$ cat config.mk
export PLATFORM = ihp-sg13g2
export DESIGN_NAME = seg_dynamic_scan_flat
export DESIGN_NICKNAME = d
export VERILOG_FILES = /design/src/rtl/seg_dynamic_scan_if.sv /design/src/rtl/seg_dynamic_scan.sv /design/src/flat_wrapper.sv
export SDC_FILE = /design/constraint.sdc
export NUM_CORES = 1
export LEC_CHECK = 0
export BUFFER_PORTS_ARGS = -buffer_cell sg13g2_buf_2
export CAP_MARGIN = 20
export CORE_ASPECT_RATIO = 1.1
export CORE_MARGIN = 35
export CORE_UTILIZATION = 60
export DETAILED_ROUTE_END_ITERATION = 7
export HOLD_SLACK_MARGIN = 0.03
export PLACE_DENSITY = 0.8
export SLEW_MARGIN = 20
export SYNTH_ARGS = -nofsm -noshare
export SYNTH_HDL_FRONTEND = slang
export SYNTH_SLANG_ARGS = --single-unit
$ cat constraint.sdc
create_clock -name sys_clk -period 1.8 [get_ports sys_clk]
set_input_delay 0.36 -clock sys_clk [delete_from_list [all_inputs] [get_ports sys_clk]]
set_output_delay 0.36 -clock sys_clk [all_outputs]
set_load 0.01 [all_outputs]
$ cat src/rtl/seg_dynamic_scan_if.sv
// seg_dynamic_scan_if: display value inputs and multiplexed digit-select/segment outputs.
interface seg_dynamic_scan_if;
  logic [19:0] data;
  logic [5:0]  point;
  logic        sign;
  logic        seg_en;
  logic [5:0]  sel;
  logic [7:0]  seg;
  modport master (output data, point, sign, seg_en, input sel, seg);
  modport slave  (input data, point, sign, seg_en, output sel, seg);
endinterface

$ cat src/rtl/seg_dynamic_scan.sv
// seg_dynamic_scan: double-dabble binary-to-BCD converter feeding a 6-digit multiplexed 7-segment scanner.
// Define LEADING_ZERO_BLANK_EN to blank leading zeros and float the minus sign next to the MSD.
module seg_dynamic_scan #(
  parameter int CNT_MAX = 49999
) (
  input logic sys_clk,
  input logic sys_rst_n,
  seg_dynamic_scan_if.slave bus
);
  localparam int DW = $clog2(CNT_MAX + 1);
  localparam logic [DW-1:0] DWELL_MAX = DW'(CNT_MAX);
  typedef enum logic [1:0] {IDLE, SHIFT, DONE} state_t;
  state_t r_state, w_next;
  logic [19:0] w_clamp;
  logic [43:0] r_dd;
  logic [23:0] w_adj, r_buf;
  logic r_sign, r_buf_sign;
  logic [4:0] r_shift_cnt;
  logic [DW-1:0] r_dwell;
  logic w_flag;
  logic [2:0] r_idx;
  logic [3:0] w_nib;
  logic [6:0] w_num, w_pat;
  logic [5:0] r_sel;
  logic [7:0] r_seg;
  assign w_clamp = bus.sign ? (bus.data > 20'd99999 ? 20'd99999 : bus.data)
                            : (bus.data > 20'd999999 ? 20'd999999 : bus.data);
  for (genvar i = 0; i < 6; i++) begin : g_adj
    assign w_adj[4*i +: 4] = r_dd[20+4*i +: 4] >= 4'd5 ? r_dd[20+4*i +: 4] + 4'd3 : r_dd[20+4*i +: 4];
  end
  always_ff @(posedge sys_clk or negedge sys_rst_n)
    if (!sys_rst_n) r_state <= IDLE;
    else r_state <= w_next;
  always_comb begin
    w_next = r_state;
    w_next = r_state == IDLE  ? SHIFT :
             r_state == SHIFT ? (r_shift_cnt == 5'd19 ? DONE : SHIFT) : IDLE;
  end
  // {bcd, bin} shift as one register so the carry-out of the binary half feeds the BCD half
  always_ff @(posedge sys_clk or negedge sys_rst_n)
    if (!sys_rst_n) begin
      r_dd        <= '0;
      r_sign      <= 1'b0;
      r_shift_cnt <= '0;
      r_buf       <= '0;
      r_buf_sign  <= 1'b0;
    end else begin
      case (r_state)
        IDLE: begin
          r_dd        <= {24'd0, w_clamp};
          r_sign      <= bus.sign;
          r_shift_cnt <= '0;
        end
        SHIFT: begin
          r_dd        <= {w_adj, r_dd[19:0]} << 1;
          r_shift_cnt <= r_shift_cnt + 5'd1;
        end
        DONE: begin
          r_buf      <= r_dd[43:20];
          r_buf_sign <= r_sign;
        end
        default: ;
      endcase
    end
  assign w_flag = r_dwell == DWELL_MAX;
  always_ff @(posedge sys_clk or negedge sys_rst_n)
    if (!sys_rst_n) begin
      r_dwell <= '0;
      r_idx   <= '0;
    end else begin
      r_dwell <= w_flag ? '0 : r_dwell + 1'b1;
      if (w_flag) r_idx <= r_idx == 3'd5 ? 3'd0 : r_idx + 3'd1;
    end
  assign w_nib = r_buf[{r_idx, 2'b00} +: 4];
  always_comb begin
    w_num = 7'h7F;
    case (w_nib)
      4'd0: w_num = 7'h40;
      4'd1: w_num = 7'h79;
      4'd2: w_num = 7'h24;
      4'd3: w_num = 7'h30;
      4'd4: w_num = 7'h19;
      4'd5: w_num = 7'h12;
      4'd6: w_num = 7'h02;
      4'd7: w_num = 7'h78;
      4'd8: w_num = 7'h00;
      4'd9: w_num = 7'h10;
      default: w_num = 7'h7F;
    endcase
  end
`ifdef LEADING_ZERO_BLANK_EN
  logic [2:0] w_msd;
  always_comb begin
    w_msd = 3'd0;
    for (int d = 1; d < 6; d++)
      if (r_buf[4*d +: 4] != 4'd0) w_msd = 3'(d);
  end
  // digit 0 is never above the MSD, so a zero value still shows "0"
  assign w_pat = r_idx > w_msd ? ((r_buf_sign && r_idx == w_msd + 3'd1) ? 7'h3F : 7'h7F) : w_num;
`else
  assign w_pat = (r_buf_sign && r_idx == 3'd5) ? 7'h3F : w_num;
`endif
  always_ff @(posedge sys_clk or negedge sys_rst_n)
    if (!sys_rst_n) begin
      r_sel <= '0;
      r_seg <= 8'hFF;
    end else begin
      r_sel <= bus.seg_en ? 6'b1 << r_idx : 6'd0;
      r_seg <= bus.seg_en ? {~bus.point[r_idx], w_pat} : 8'hFF;
    end
  assign bus.sel = r_sel;
  assign bus.seg = r_seg;
endmodule

$ cat src/flat_wrapper.sv
// flat-port wrapper written by rule: the top's interface ports become plain ports
module seg_dynamic_scan_flat 
#(
  parameter int CNT_MAX = 49999
)
  (sys_clk, sys_rst_n, bus_data, bus_point, bus_sign, bus_seg_en, bus_sel, bus_seg);
  seg_dynamic_scan_if bus_i ();
  input logic sys_clk;
  input logic sys_rst_n;
  input wire logic [$bits(bus_i.data)-1:0] bus_data;
  input wire logic [$bits(bus_i.point)-1:0] bus_point;
  input wire logic [$bits(bus_i.sign)-1:0] bus_sign;
  input wire logic [$bits(bus_i.seg_en)-1:0] bus_seg_en;
  output wire logic [$bits(bus_i.sel)-1:0] bus_sel;
  output wire logic [$bits(bus_i.seg)-1:0] bus_seg;
  assign bus_i.data = bus_data;
  assign bus_i.point = bus_point;
  assign bus_i.sign = bus_sign;
  assign bus_i.seg_en = bus_seg_en;
  assign bus_sel = bus_i.sel;
  assign bus_seg = bus_i.seg;
  seg_dynamic_scan #(.CNT_MAX(CNT_MAX)) u_core (.sys_clk(sys_clk), .sys_rst_n(sys_rst_n), .bus(bus_i));
endmodule
$ cat ihp-sg13g2_excerpts/config.mk
# Some lines of ihp-sg13g2/config.mk
# A value set with ?= is a default, which the design's own settings replace.
export DONT_USE_CELLS += \
sg13g2_lgcp_1 \
sg13g2_sighold \
sg13g2_slgcp_1 \
sg13g2_dfrbp_2
export IO_PLACER_V ?= Metal2
export IO_PLACER_H ?= Metal3
export CORE_MARGIN ?= 17.5
export PLACE_DENSITY ?= 0.65
export MIN_ROUTING_LAYER    ?= Metal2
export MAX_ROUTING_LAYER    ?= Metal5
$ cat ihp-sg13g2_excerpts/tech.lef
# Some lines of ihp-sg13g2/lef/sg13g2_tech.lef
LAYER Metal2
  TYPE ROUTING ;
  DIRECTION VERTICAL ;
  PITCH 0.48 ;
  WIDTH 0.20 ;
END Metal2
LAYER Metal3
  TYPE ROUTING ;
  DIRECTION HORIZONTAL ;
  PITCH 0.42 ;
  WIDTH 0.20 ;
END Metal3
LAYER Metal4
  TYPE ROUTING ;
  DIRECTION VERTICAL ;
  PITCH 0.48 ;
  WIDTH 0.20 ;
END Metal4
LAYER Metal5
  TYPE ROUTING ;
  DIRECTION HORIZONTAL ;
  PITCH 0.42 ;
  WIDTH 0.20 ;
END Metal5
# Some lines of ihp-sg13g2/lef/sg13g2_stdcell.lef
SITE CoreSite
  CLASS CORE ;
  SIZE 0.48 BY 3.78 ;
END CoreSite
$ cat ihp-sg13g2_excerpts/setRC.tcl
# Some lines of ihp-sg13g2/setRC.tcl
# kohm/um and pF/um, for estimates until the routed wires are extracted.
set_layer_rc -layer Metal2 -resistance 2.53519E-03 -capacitance 1.69121E-04
set_layer_rc -layer Metal3 -resistance 1.54329E-03 -capacitance 1.82832E-04
set_layer_rc -layer Metal4 -resistance 6.31424E-04 -capacitance 1.66454E-04
set_layer_rc -layer Metal5 -resistance 6.84051E-04 -capacitance 8.57431E-05
set_wire_rc -signal -resistance 2.07259E-03 -capacitance 1.73072E-04
set_wire_rc -clock -resistance 2.48603E-03 -capacitance 1.44812E-04
$ cat ihp-sg13g2_excerpts/cells.lib
/* Parts of the Liberty data used for synthesis and timing (excerpt, values as in the source). It
   holds, for a selection of cell families, the type with the most total area after synthesis of run
   1. Some cells of the worst setup path after layout of run 1 are included. Some of that path's
   arcs have their delay table, with only the index points near the path's slews and loads. Where
   several tables fit an arc's edges, the slowest sets its delay; tables that set no delay on this
   path are left out. Further tables are examples, with their first few index points only. Other
   cells, attributes and tables are omitted. */
/* ihp-sg13g2/lib/sg13g2_stdcell_typ_1p20V_25C.lib */
library (sg13g2_stdcell_typ_1p20V_25C) {
  delay_model : table_lookup;
  capacitive_load_unit (1,pf);
  leakage_power_unit : "1pW";
  time_unit : "1ns";
  voltage_unit : "1V";
  input_threshold_pct_fall : 50;
  input_threshold_pct_rise : 50;
  nom_temperature : 25;
  nom_voltage : 1.2;
  output_threshold_pct_fall : 50;
  output_threshold_pct_rise : 50;
  slew_lower_threshold_pct_fall : 20;
  slew_lower_threshold_pct_rise : 20;
  slew_upper_threshold_pct_fall : 80;
  slew_upper_threshold_pct_rise : 80;
  operating_conditions (sg13g2_stdcell_typ_1p20V_25C) {
    process : 1;
    temperature : 25;
    voltage : 1.2;
  }
  lu_table_template (TIMING_DELAY_7x7ds1) {
    variable_1 : input_net_transition;
    variable_2 : total_output_net_capacitance;
  }
  power_lut_template (passive_POWER_7x1ds1) {
    variable_1 : input_transition_time;
  }
  cell (sg13g2_a21o_1) {
    area : 12.7008;
    pin (X) {
      direction : "output";
      function : "((A1*A2)+B1)";
      timing () {
        related_pin : "A2";
        timing_sense : positive_unate;
        timing_type : combinational;
        when : "!B1";
        cell_fall (TIMING_DELAY_7x7ds1) {
          index_1 ("0.0966, 0.174");
          index_2 ("0.001, 0.0234");
          values ( \
            "0.131804, 0.196942", \
            "0.153553, 0.220067" \
          );
        }
      }
    }
    pin (A1) {
      direction : "input";
      capacitance : 0.00271758;
    }
    pin (A2) {
      direction : "input";
      capacitance : 0.00280734;
    }
    pin (B1) {
      direction : "input";
      capacitance : 0.00263163;
    }
  }
  cell (sg13g2_a21oi_1) {
    area : 9.072;
    pin (Y) {
      direction : "output";
      function : "!((A1*A2)+B1)";
      timing () {
        related_pin : "A1";
        timing_sense : negative_unate;
        timing_type : combinational;
        cell_rise (TIMING_DELAY_7x7ds1) {
          index_1 ("0.0186, 0.0966, 0.174");
          index_2 ("0.001, 0.0234");
          values ( \
            "0.0469102, 0.178703", \
            "0.0726478, 0.211162", \
            "0.0867366, 0.238452" \
          );
        }
      }
    }
    pin (A1) {
      direction : "input";
      capacitance : 0.00301392;
    }
    pin (A2) {
      direction : "input";
      capacitance : 0.00304949;
    }
    pin (B1) {
      direction : "input";
      capacitance : 0.00287829;
    }
  }
  cell (sg13g2_buf_1) {
    area : 7.2576;
    pin (X) {
      direction : "output";
      function : "A";
      timing () {
        related_pin : "A";
        timing_sense : positive_unate;
        timing_type : combinational;
        cell_rise (TIMING_DELAY_7x7ds1) {
          index_1 ("0.0966, 0.174");
          index_2 ("0.001, 0.0234, 0.039");
          values ( \
            "0.0829743, 0.149228, 0.192875", \
            "0.103788, 0.170779, 0.214343" \
          );
        }
      }
    }
    pin (A) {
      direction : "input";
      capacitance : 0.00226339;
    }
  }
  cell (sg13g2_dfrbpq_1) {
    area : 48.9888;
    cell_leakage_power : 510.516;
    pin (Q) {
      direction : "output";
      function : "IQ";
      timing () {
        related_pin : "CLK";
        timing_sense : non_unate;
        timing_type : rising_edge;
        cell_rise (TIMING_DELAY_7x7ds1) {
          index_1 ("0.0186, 0.0966");
          index_2 ("0.0234, 0.039");
          values ( \
            "0.221556, 0.264872", \
            "0.259702, 0.303134" \
          );
        }
      }
    }
    pin (CLK) {
      direction : "input";
      capacitance : 0.00276968;
      internal_power () {
        rise_power (passive_POWER_7x1ds1) {
          index_1 ("0.0186, 0.0966, 0.174");
          values ( \
            "0.0110468, 0.0106605, 0.0106869" \
          );
        }
      }
    }
    pin (D) {
      direction : "input";
      capacitance : 0.00141962;
    }
    pin (RESET_B) {
      direction : "input";
      capacitance : 0.00508666;
    }
    ff (IQ,IQN) {
      clear : "RESET_B'";
      clocked_on : "CLK";
      next_state : "D";
    }
  }
  cell (sg13g2_mux2_1) {
    area : 18.144;
    cell_leakage_power : 246.339;
    pin (X) {
      direction : "output";
      function : "(!S*A0)+(S*A1)";
    }
    pin (A0) {
      direction : "input";
      capacitance : 0.00278055;
    }
    pin (A1) {
      direction : "input";
      capacitance : 0.00288461;
    }
    pin (S) {
      direction : "input";
      capacitance : 0.00505031;
    }
  }
  cell (sg13g2_nand2_1) {
    area : 7.2576;
    cell_leakage_power : 81.2456;
    pin (Y) {
      direction : "output";
      function : "!(A*B)";
      timing () {
        related_pin : "B";
        timing_sense : negative_unate;
        timing_type : combinational;
        cell_fall (TIMING_DELAY_7x7ds1) {
          index_1 ("0.3294, 0.6408, 1.263");
          index_2 ("0.001, 0.0234");
          values ( \
            "0.0923331, 0.247586", \
            "0.116725, 0.327295", \
            "0.151386, 0.445147" \
          );
        }
      }
    }
    pin (A) {
      direction : "input";
      capacitance : 0.00288593;
    }
    pin (B) {
      direction : "input";
      capacitance : 0.00297812;
    }
  }
  cell (sg13g2_nor2b_1) {
    area : 9.072;
    pin (Y) {
      direction : "output";
      function : "!(A+!B_N)";
      timing () {
        related_pin : "B_N";
        timing_sense : positive_unate;
        timing_type : combinational;
        cell_rise (TIMING_DELAY_7x7ds1) {
          index_1 ("0.0186, 0.0966, 0.174");
          index_2 ("0.001, 0.0234");
          values ( \
            "0.0718906, 0.203199", \
            "0.105429, 0.236985", \
            "0.126989, 0.258726" \
          );
        }
      }
    }
    pin (A) {
      direction : "input";
      capacitance : 0.00292348;
    }
    pin (B_N) {
      direction : "input";
      capacitance : 0.00226593;
    }
  }
  cell (sg13g2_o21ai_1) {
    area : 9.072;
    cell_leakage_power : 126.64;
    pin (Y) {
      direction : "output";
      function : "!((A1+A2)*B1)";
      timing () {
        related_pin : "A2";
        timing_sense : negative_unate;
        timing_type : combinational;
        cell_rise (TIMING_DELAY_7x7ds1) {
          index_1 ("0.0186, 0.0966, 0.174");
          index_2 ("0.0234, 0.039");
          values ( \
            "0.216364, 0.323736", \
            "0.251992, 0.359716", \
            "0.286795, 0.394957" \
          );
        }
      }
    }
    pin (A1) {
      direction : "input";
      capacitance : 0.00337155;
    }
    pin (A2) {
      direction : "input";
      capacitance : 0.0033406;
    }
    pin (B1) {
      direction : "input";
      capacitance : 0.00320963;
    }
  }
}
# [The excerpt's cells in the synthesized netlist of run 1]
[synth_cell_usage] lib_cell="dfrbpq_1" n=110 total_area_um2=5388.8
[synth_cell_usage] lib_cell="o21ai_1" n=67 total_area_um2=607.8
[synth_cell_usage] lib_cell="mux2_1" n=27 total_area_um2=489.9
[synth_cell_usage] lib_cell="nand2_1" n=61 total_area_um2=442.7
[synth_cell_usage] lib_cell="a21oi_1" n=40 total_area_um2=362.9
[synth_cell_usage] lib_cell="buf_1" n=42 total_area_um2=304.8
[synth_cell_usage] lib_cell="nor2b_1" n=15 total_area_um2=136.1
[synth_cell_usage] lib_cell="a21o_1" n=6 total_area_um2=76.2
[synth_cell_usage] lib_cell="other types (20)" n=230 total_area_um2=2245.2
[synth_cell_usage] lib_cell="total" n=598 total_area_um2=10054.3

# [Slew, load and delay along the final worst setup path of run 1]
# Loads are pin plus wire capacitance. Wire resistance can move a delay away from a plain table lookup.
[layout_path_start] kind="reg-to-reg" launch_clk_at_ns=0.3370
[layout_arcs] lib_cell="dfrbpq_1" arc="CLK->Q" edge_in_out="rise->rise" wire_delay_in_ns=0.0000 input_transition_ns=0.0377 fanout=6 output_load_pF=0.0236 cell_delay_ns=0.2312
[layout_arcs] lib_cell="buf_1" arc="A->X" edge_in_out="rise->rise" wire_delay_in_ns=0.0003 input_transition_ns=0.1018 fanout=6 output_load_pF=0.0213 cell_delay_ns=0.1441
[layout_arcs] lib_cell="nor2b_1" arc="B_N->Y" edge_in_out="rise->rise" wire_delay_in_ns=0.0002 input_transition_ns=0.0946 fanout=3 output_load_pF=0.0116 cell_delay_ns=0.1665
[layout_arcs] lib_cell="a21oi_1" arc="A2->Y" edge_in_out="rise->fall" wire_delay_in_ns=0.0001 input_transition_ns=0.1193 fanout=1 output_load_pF=0.0040 cell_delay_ns=0.0926
[layout_arcs] lib_cell="o21ai_1" arc="A2->Y" edge_in_out="fall->rise" wire_delay_in_ns=0.0000 input_transition_ns=0.0538 fanout=8 output_load_pF=0.0347 cell_delay_ns=0.3100
[layout_arcs] lib_cell="nand2_1" arc="B->Y" edge_in_out="rise->fall" wire_delay_in_ns=0.0005 input_transition_ns=0.3635 fanout=3 output_load_pF=0.0165 cell_delay_ns=0.2065
[layout_arcs] lib_cell="a21o_1" arc="A2->X" edge_in_out="fall->fall" wire_delay_in_ns=0.0003 input_transition_ns=0.1527 fanout=1 output_load_pF=0.0046 cell_delay_ns=0.1582
[layout_arcs] lib_cell="a21oi_1" arc="A1->Y" edge_in_out="fall->rise" wire_delay_in_ns=0.0000 input_transition_ns=0.0341 fanout=1 output_load_pF=0.0036 cell_delay_ns=0.0672
[layout_capture] arrival_ns=1.7149 required_time_ns=2.0059 setup_slack_ns=0.2910

==> flow_metrics.env, run 1 <==
export IMPL_wl_metal3_mm=7.12
export IMPL_grt_first_pass_wirelength_mm=25.3
export IMPL_io_buffers=43
export IMPL_die_area_um2=39800
export IMPL_hold_class="in -> reg"
export IMPL_rr_endpoint="u_core.bus.seg[0]"
export IMPL_yosysTopAreaCellShare_pct=53.6
export IMPL_synth_comb_area_leader="simple AND/OR/NAND/NOR gates"
export IMPL_track_usage_pct=5.30
export IMPL_n_fill_cell=783
export IMPL_cp_data_arrival_time_ns=1.71
export IMPL_ctsHoldBuffers=0
export IMPL_vdd_drop_max_uv=14300
export IMPL_hold_viol=0
export IMPL_setup_violations_final=0
export IMPL_gp_congestion=0.543
export IMPL_synth_seq_area_share_pct=53.6
export IMPL_synth_cell_types=28
export IMPL_regArea_um2=5390
export IMPL_status="finished with violations"
export IMPL_numCtsBuffers=17
export IMPL_timing_rr_start="u_core.r_idx[2]"
export IMPL_skew_ns=0.00697
export IMPL_tritoncts="done"
export IMPL_antenna_cells=0
export IMPL_ant_nets=0
export IMPL_synth_area_mux_share_pct=5.25
export IMPL_cp_start_kind="flip-flop"
export IMPL_tns_ns=0
export IMPL_rsz0062_at_grt="false"
export IMPL_ys_top_cells_by_count="dfrbpq_1, o21ai_1, nand2_1"
export IMPL_endpoint_kind="flip-flop"
export IMPL_worstHoldPathCells=3
export IMPL_synth_seq_cells=110
export IMPL_clk_latency_ns=0.34
export IMPL_cts_setup_buffers=0
export IMPL_timing_final_crit_share_pct=83.8
export IMPL_required_ns=2.01
export IMPL_wl_metal2_mm=8.09
export IMPL_vias=4232
export IMPL_wl_mm=15.8
export IMPL_ctsResizeCount=0
export IMPL_start_util_pct=61.6
export IMPL_drive_above_1_share_pct=9.71
export IMPL_cts_sinks=110
export IMPL_detail_route_wl_per_cell_um=23.9
export IMPL_cts_htree_levels=4
export IMPL_syn_area_per_cell_um2=16.8
export IMPL_die_x_um=193
export IMPL_cellPowerDensity_nw_per_um2=512
export IMPL_relSlewSlack_pct=85.5
export IMPL_synth_nets=628
export IMPL_synth_cell_area_um2=10100
export IMPL_yosys_area_top_type="dfrbpq_1"
export IMPL_vias_per_cell=6.42
export IMPL_pre_cts_slack_ns=0.231
export IMPL_drtIter0Drc=225
export IMPL_path_max_fanout=8
export IMPL_antenna_found_initial=0
export IMPL_grt_ovfl_total=0
export IMPL_layout_setup_ws_ns=0.291
export IMPL_path_clk_slew_ns=0.04
export IMPL_multi_input_area_um2=3950
export IMPL_maxCapViolations=0
export IMPL_tapCellCount=0
export IMPL_synthToLayoutAreaGrowth_pct=7.24
export IMPL_dp_hpwl_mm=12.1
export IMPL_r2r_cells=7
export IMPL_slew_violations=0
export IMPL_yosys_area_share_simple_pct=16.7
export IMPL_yosysWarnings=1
export IMPL_ctsRootBufferMaster="buf_4"
export IMPL_first_pass_iters=4
export IMPL_synth_xor_xnor_area_share_pct=2.89
export IMPL_postSynthCellCount=598
export IMPL_violations="max-fanout violations"
export IMPL_ys_dominant_reg_cell="dfrbpq_1"
export IMPL_grt_pass1_vias=4153
export IMPL_dr_wl_metal4_um=548
export IMPL_die_h_um=206
export IMPL_drc=0
export IMPL_max_freq_mhz=663
export IMPL_synth_most_common_cell="dfrbpq_1"
export IMPL_tightest_slew_ns=0.363
export IMPL_ys_top_cells_by_area="dfrbpq_1, o21ai_1, mux2_1, nand2_1, a21oi_1"
export IMPL_regToRegSetupSlack_ns=0.29
export IMPL_hold_end="u_core.bus.seg[7]"
export IMPL_leakage_uw=0.407
export IMPL_final_area_um2=10800
export IMPL_synth_compound_area_share_pct=14.4
export IMPL_period_needed_ns=1.51
export IMPL_worstSetupPathType="reg -> reg"
export IMPL_cts_buffer_depth=2
export IMPL_core_um2=16300
export IMPL_layout_nets=689
export IMPL_placed_cell_area_um2=10400
export IMPL_io_pins=44
export IMPL_rows=35
export IMPL_drv_fanout=1
export IMPL_grt_max_degree=17
export IMPL_min_from="bus_seg_en"
worst max-delay path by stage:
stage / to / slack [ns] / from / cells after the start
2_1_floorplan: u_core.r_dwell[15] / 0.37 / u_core.r_dwell[0] / 10
3_3_place_gp: u_core.r_dd[1] / 0.35 / bus_data[19] / 8
3_5_place_dp: u_core.r_dd[2] / 0.23 / bus_data[19] / 8
4_1_cts: u_core.bus.seg[3] / 0.32 / u_core.r_idx[2] / 7
5_1_grt: u_core.bus.seg[3] / 0.15 / u_core.r_idx[1] / 8
6_report: u_core.bus.seg[0] / 0.29 / u_core.r_idx[2] / 7
sequential cells by signal, summed over array words and instances, names as in the netlist:
signal	count
u_core.bus.sel	6
u_core.r_buf	24
u_core.r_sign	1
u_core.r_buf_sign	1
u_core.r_dd	44
u_core.r_idx	3
u_core.r_shift_cnt	5
u_core.bus.seg	8
u_core.r_state	2
u_core.r_dwell	16
cells by family after synthesis:
family,after synthesis
simple gates,190
compound gates,148
flops,110
buf+inv,102
mux,28
xor+xnor,20
routing by layer:
layer	vias to the layer above	part of all wire, %	track usage, %
Metal5	-	0	0
Metal4	0	3.5	0.121
Metal3	99	45	8.60
Metal2	1895	51	12.9
Metal1	2238	-	-
cells in the final DEF, fill, tap and decap left out, types with 7 or more instances in the layout:
cell type,instances
a21oi_1,40
a221oi_1,7
a22oi_1,28
and2_1,8
buf_1,49
buf_2,46
buf_8,16
dfrbpq_1,110
inv_1,51
mux2_1,27
nand2_1,61
nand2b_1,27
nand3b_1,15
nor2_1,23
nor2b_1,15
nor3_1,12
nor4_1,10
o21ai_1,67
xnor2_1,12
xor2_1,8
power breakdown:
part           internal [uW]  switching, uW
Combinational            266            283
Clock                    674            542
Sequential              3650           99.1
Total                   4590            925
worst max-delay path, stage by stage, from the launching register on:
cell	delay [ns]
dfrbpq_1	0.23
buf_1	0.14
nor2b_1	0.17
a21oi_1	0.09
o21ai_1	0.31
nand2_1	0.21
a21o_1	0.16
a21oi_1	0.07
area by class of cell:
type | instances | share of cell area (%)
inverter | 49 | 2.47
timing repair buffer | 95 | 7.17
sequential | 110 | 50.0
clock inverter | 2 | 0.101
multi-input combinational | 386 | 36.6
clock buffer | 17 | 3.63
stage by stage:
step,instances,utilization (%),hold slack [ns],power [uW]
after floorplan,598,-,0.259,4120
after global placement,640,63.6,0.269,4300
after detailed placement,640,63.6,0.278,4330
after CTS,659,66.1,0.202,5550
after global routing,659,66.1,0.181,5710
final,659,66.1,0.214,5520
Power figures use the tool's default switching activity.
==> run 2, diff against run 1 <==
- clock period: 1.8 -> 1.5 ns (I/O delays scaled with it)
==> run 2 against run 1 <==
Against the previous run:
- the run still ends with max-fanout violations unresolved
- sequential share of layout area down 0.73 points
- clock skew shrank 0.0014 ns
- clock power increased by 20%
- largest cell class unchanged
==> flow_metrics.env, run 2 (same netlist as run 1, synthesis figures left out) <==
export IMPL_start_util_pct=61.6
export IMPL_maxCapViolations=0
export IMPL_ant_nets=0
export IMPL_top_usage_layer="Metal2"
export IMPL_tritoncts="done"
export IMPL_core_um2=16300
export IMPL_worstHoldPathCells=2
export IMPL_hold_end="u_core.bus.sel[5]"
export IMPL_use_metal2_pct=13.8
export IMPL_cp_data_arrival_time_ns=1.62
export IMPL_cts_sinks=110
export IMPL_gp_congestion=0.545
export IMPL_vdd_drop_max_uv=12000
export IMPL_timing_rr_start="u_core.r_dwell[0]"
export IMPL_dp_hpwl_mm=12.4
export IMPL_die_x_um=193
export IMPL_cellPowerDensity_nw_per_um2=605
export IMPL_fin_hold_ws_ns=0.152
export IMPL_rr_endpoint="u_core.r_dwell[15]"
export IMPL_tapCellCount=0
export IMPL_tightest_slew_ns=0.380
export IMPL_first_pass_iters=4
export IMPL_drtIter0Drc=278
export IMPL_hold_viol=0
export IMPL_dr_wl_metal4_um=517
export IMPL_critPathLaunch="u_core.r_dwell[0]"
export IMPL_io_pins=44
export IMPL_grt_pass1_vias=4122
export IMPL_detail_route_wl_per_cell_um=23.6
export IMPL_layout_setup_ws_ns=0.100
export IMPL_grt_max_degree=17
export IMPL_drv_fanout=1
export IMPL_r2r_cells=7
export IMPL_use_metal4_pct=0
export IMPL_final_common_cell="dfrbpq_1"
export IMPL_multi_input_area_um2=3960
export IMPL_slowest_delay_ns=0.22
export IMPL_final_cell_mix="dfrbpq_1, o21ai_1, nand2_1"
export IMPL_rsz0062_at_grt="true"
export IMPL_rows=35
export IMPL_clk_latency_ns=0.34
export IMPL_regArea_um2=5390
export IMPL_largest_register="u_core.r_dd"
export IMPL_die_area_um2=39800
export IMPL_grt_ovfl_total=0
export IMPL_antenna_found_initial=0
export IMPL_hold_class="in -> reg"
export IMPL_cp_depth=7
export IMPL_endpoint_kind="flip-flop"
export IMPL_final_cells=674
export IMPL_synthToLayoutAreaGrowth_pct=8.82
export IMPL_max_freq_mhz=714
export IMPL_wl_metal2_mm=8.38
export IMPL_setup_violations_final=0
export IMPL_path_clk_slew_ns=0.04
export IMPL_leakage_uw=0.395
export IMPL_status="finished with violations"
export IMPL_vias=4259
export IMPL_io_buffers=43
export IMPL_cts_buffer_depth=2
export IMPL_wl_metal3_mm=7.00
export IMPL_tns_ns=0
export IMPL_skew_ns=0.00554
export IMPL_relSlewSlack_pct=84.9
export IMPL_path_max_fanout=5
export IMPL_vias_per_cell=6.32
export IMPL_largest_reg_flops=44
export IMPL_min_from="bus_seg_en"
export IMPL_violations="max-fanout violations"
export IMPL_crit_family="simple AND/OR/NAND/NOR gates"
export IMPL_die_h_um=206
export IMPL_numCtsBuffers=17
export IMPL_period_needed_ns=1.40
export IMPL_worstSetupPathType="reg -> reg"
export IMPL_dpl_cell_count=655
export IMPL_grt_first_pass_wirelength_mm=25.6
export IMPL_worst_path_max_delay_cell="dfrbpq_1"
export IMPL_cts_htree_levels=4
export IMPL_antenna_cells=0
export IMPL_cts_setup_buffers=0
export IMPL_timing_final_crit_share_pct=93.3
export IMPL_pre_cts_slack_ns=0.0372
export IMPL_track_usage_pct=5.41
export IMPL_reg_top3="u_core.r_dd x44, u_core.r_buf x24, u_core.r_dwell x16"
export IMPL_regToRegSetupSlack_ns=0.10
export IMPL_ctsRootBufferMaster="buf_4"
export IMPL_drive_above_1_share_pct=11.0
export IMPL_path_cells="and4_2, and3_2, and3_1, and4_1, nand4_1, nand3b_1, o21ai_1"
export IMPL_cp_start_kind="flip-flop"
export IMPL_metal3_usage_pct=8.36
export IMPL_drc=0
export IMPL_required_ns=1.72
export IMPL_wl_mm=15.9
export IMPL_layout_nets=704
export IMPL_n_fill_cell=793
export IMPL_slew_violations=0
export IMPL_critical_path_buf_inv_count=0
-- run 2: repair_timing --
| item | in CTS | in global routing |
|---|---|---|
| endpoints found under the setup margin | 0 | 4 |
| resized for setup | 0 | 4 |
| hold buffers | 0 | 0 |
-- run 2: worst max path at each step --
stage          slack [ns]                 end
2_1_floorplan        0.07  u_core.r_dwell[15]
3_3_place_gp         0.13  u_core.r_dwell[15]
3_5_place_dp         0.04      u_core.r_dd[1]
4_1_cts              0.08  u_core.r_dwell[15]
5_1_grt            -0.001   u_core.bus.seg[1]
6_report             0.10  u_core.r_dwell[15]
-- run 2: per-stage QoR --
step                      power, uW  area [um2]  util (%)
after floorplan                4940       10100         -
after global placement         5160       10500      64.5
after detailed placement       5200       10500      64.5
after CTS                      6660       10900      67.0
after global routing           6850       10900      67.0
final                          6620       10900      67.0
-- run 2: area by class of cell --
type                            instances  area share [%]
Sequential cell                       110            49.2
Timing Repair Buffer                  110            8.46
Clock buffer                           17            3.58
Clock inverter                          2          0.0995
Multi-Input combinational cell        386            36.2
Inverter                               49            2.44
-- run 2: per-layer routing --
layer	vias to the layer above	part of all wire (%)
Metal1	2261	-
Metal4	0	3.3
Metal5	-	0
Metal2	1887	53
Metal3	111	44
-- run 2: power breakdown --
part	switching, uW	total, uW	internal (uW)
logic	334	663	329
clock network	650	1460	809
registers	115	4500	4380
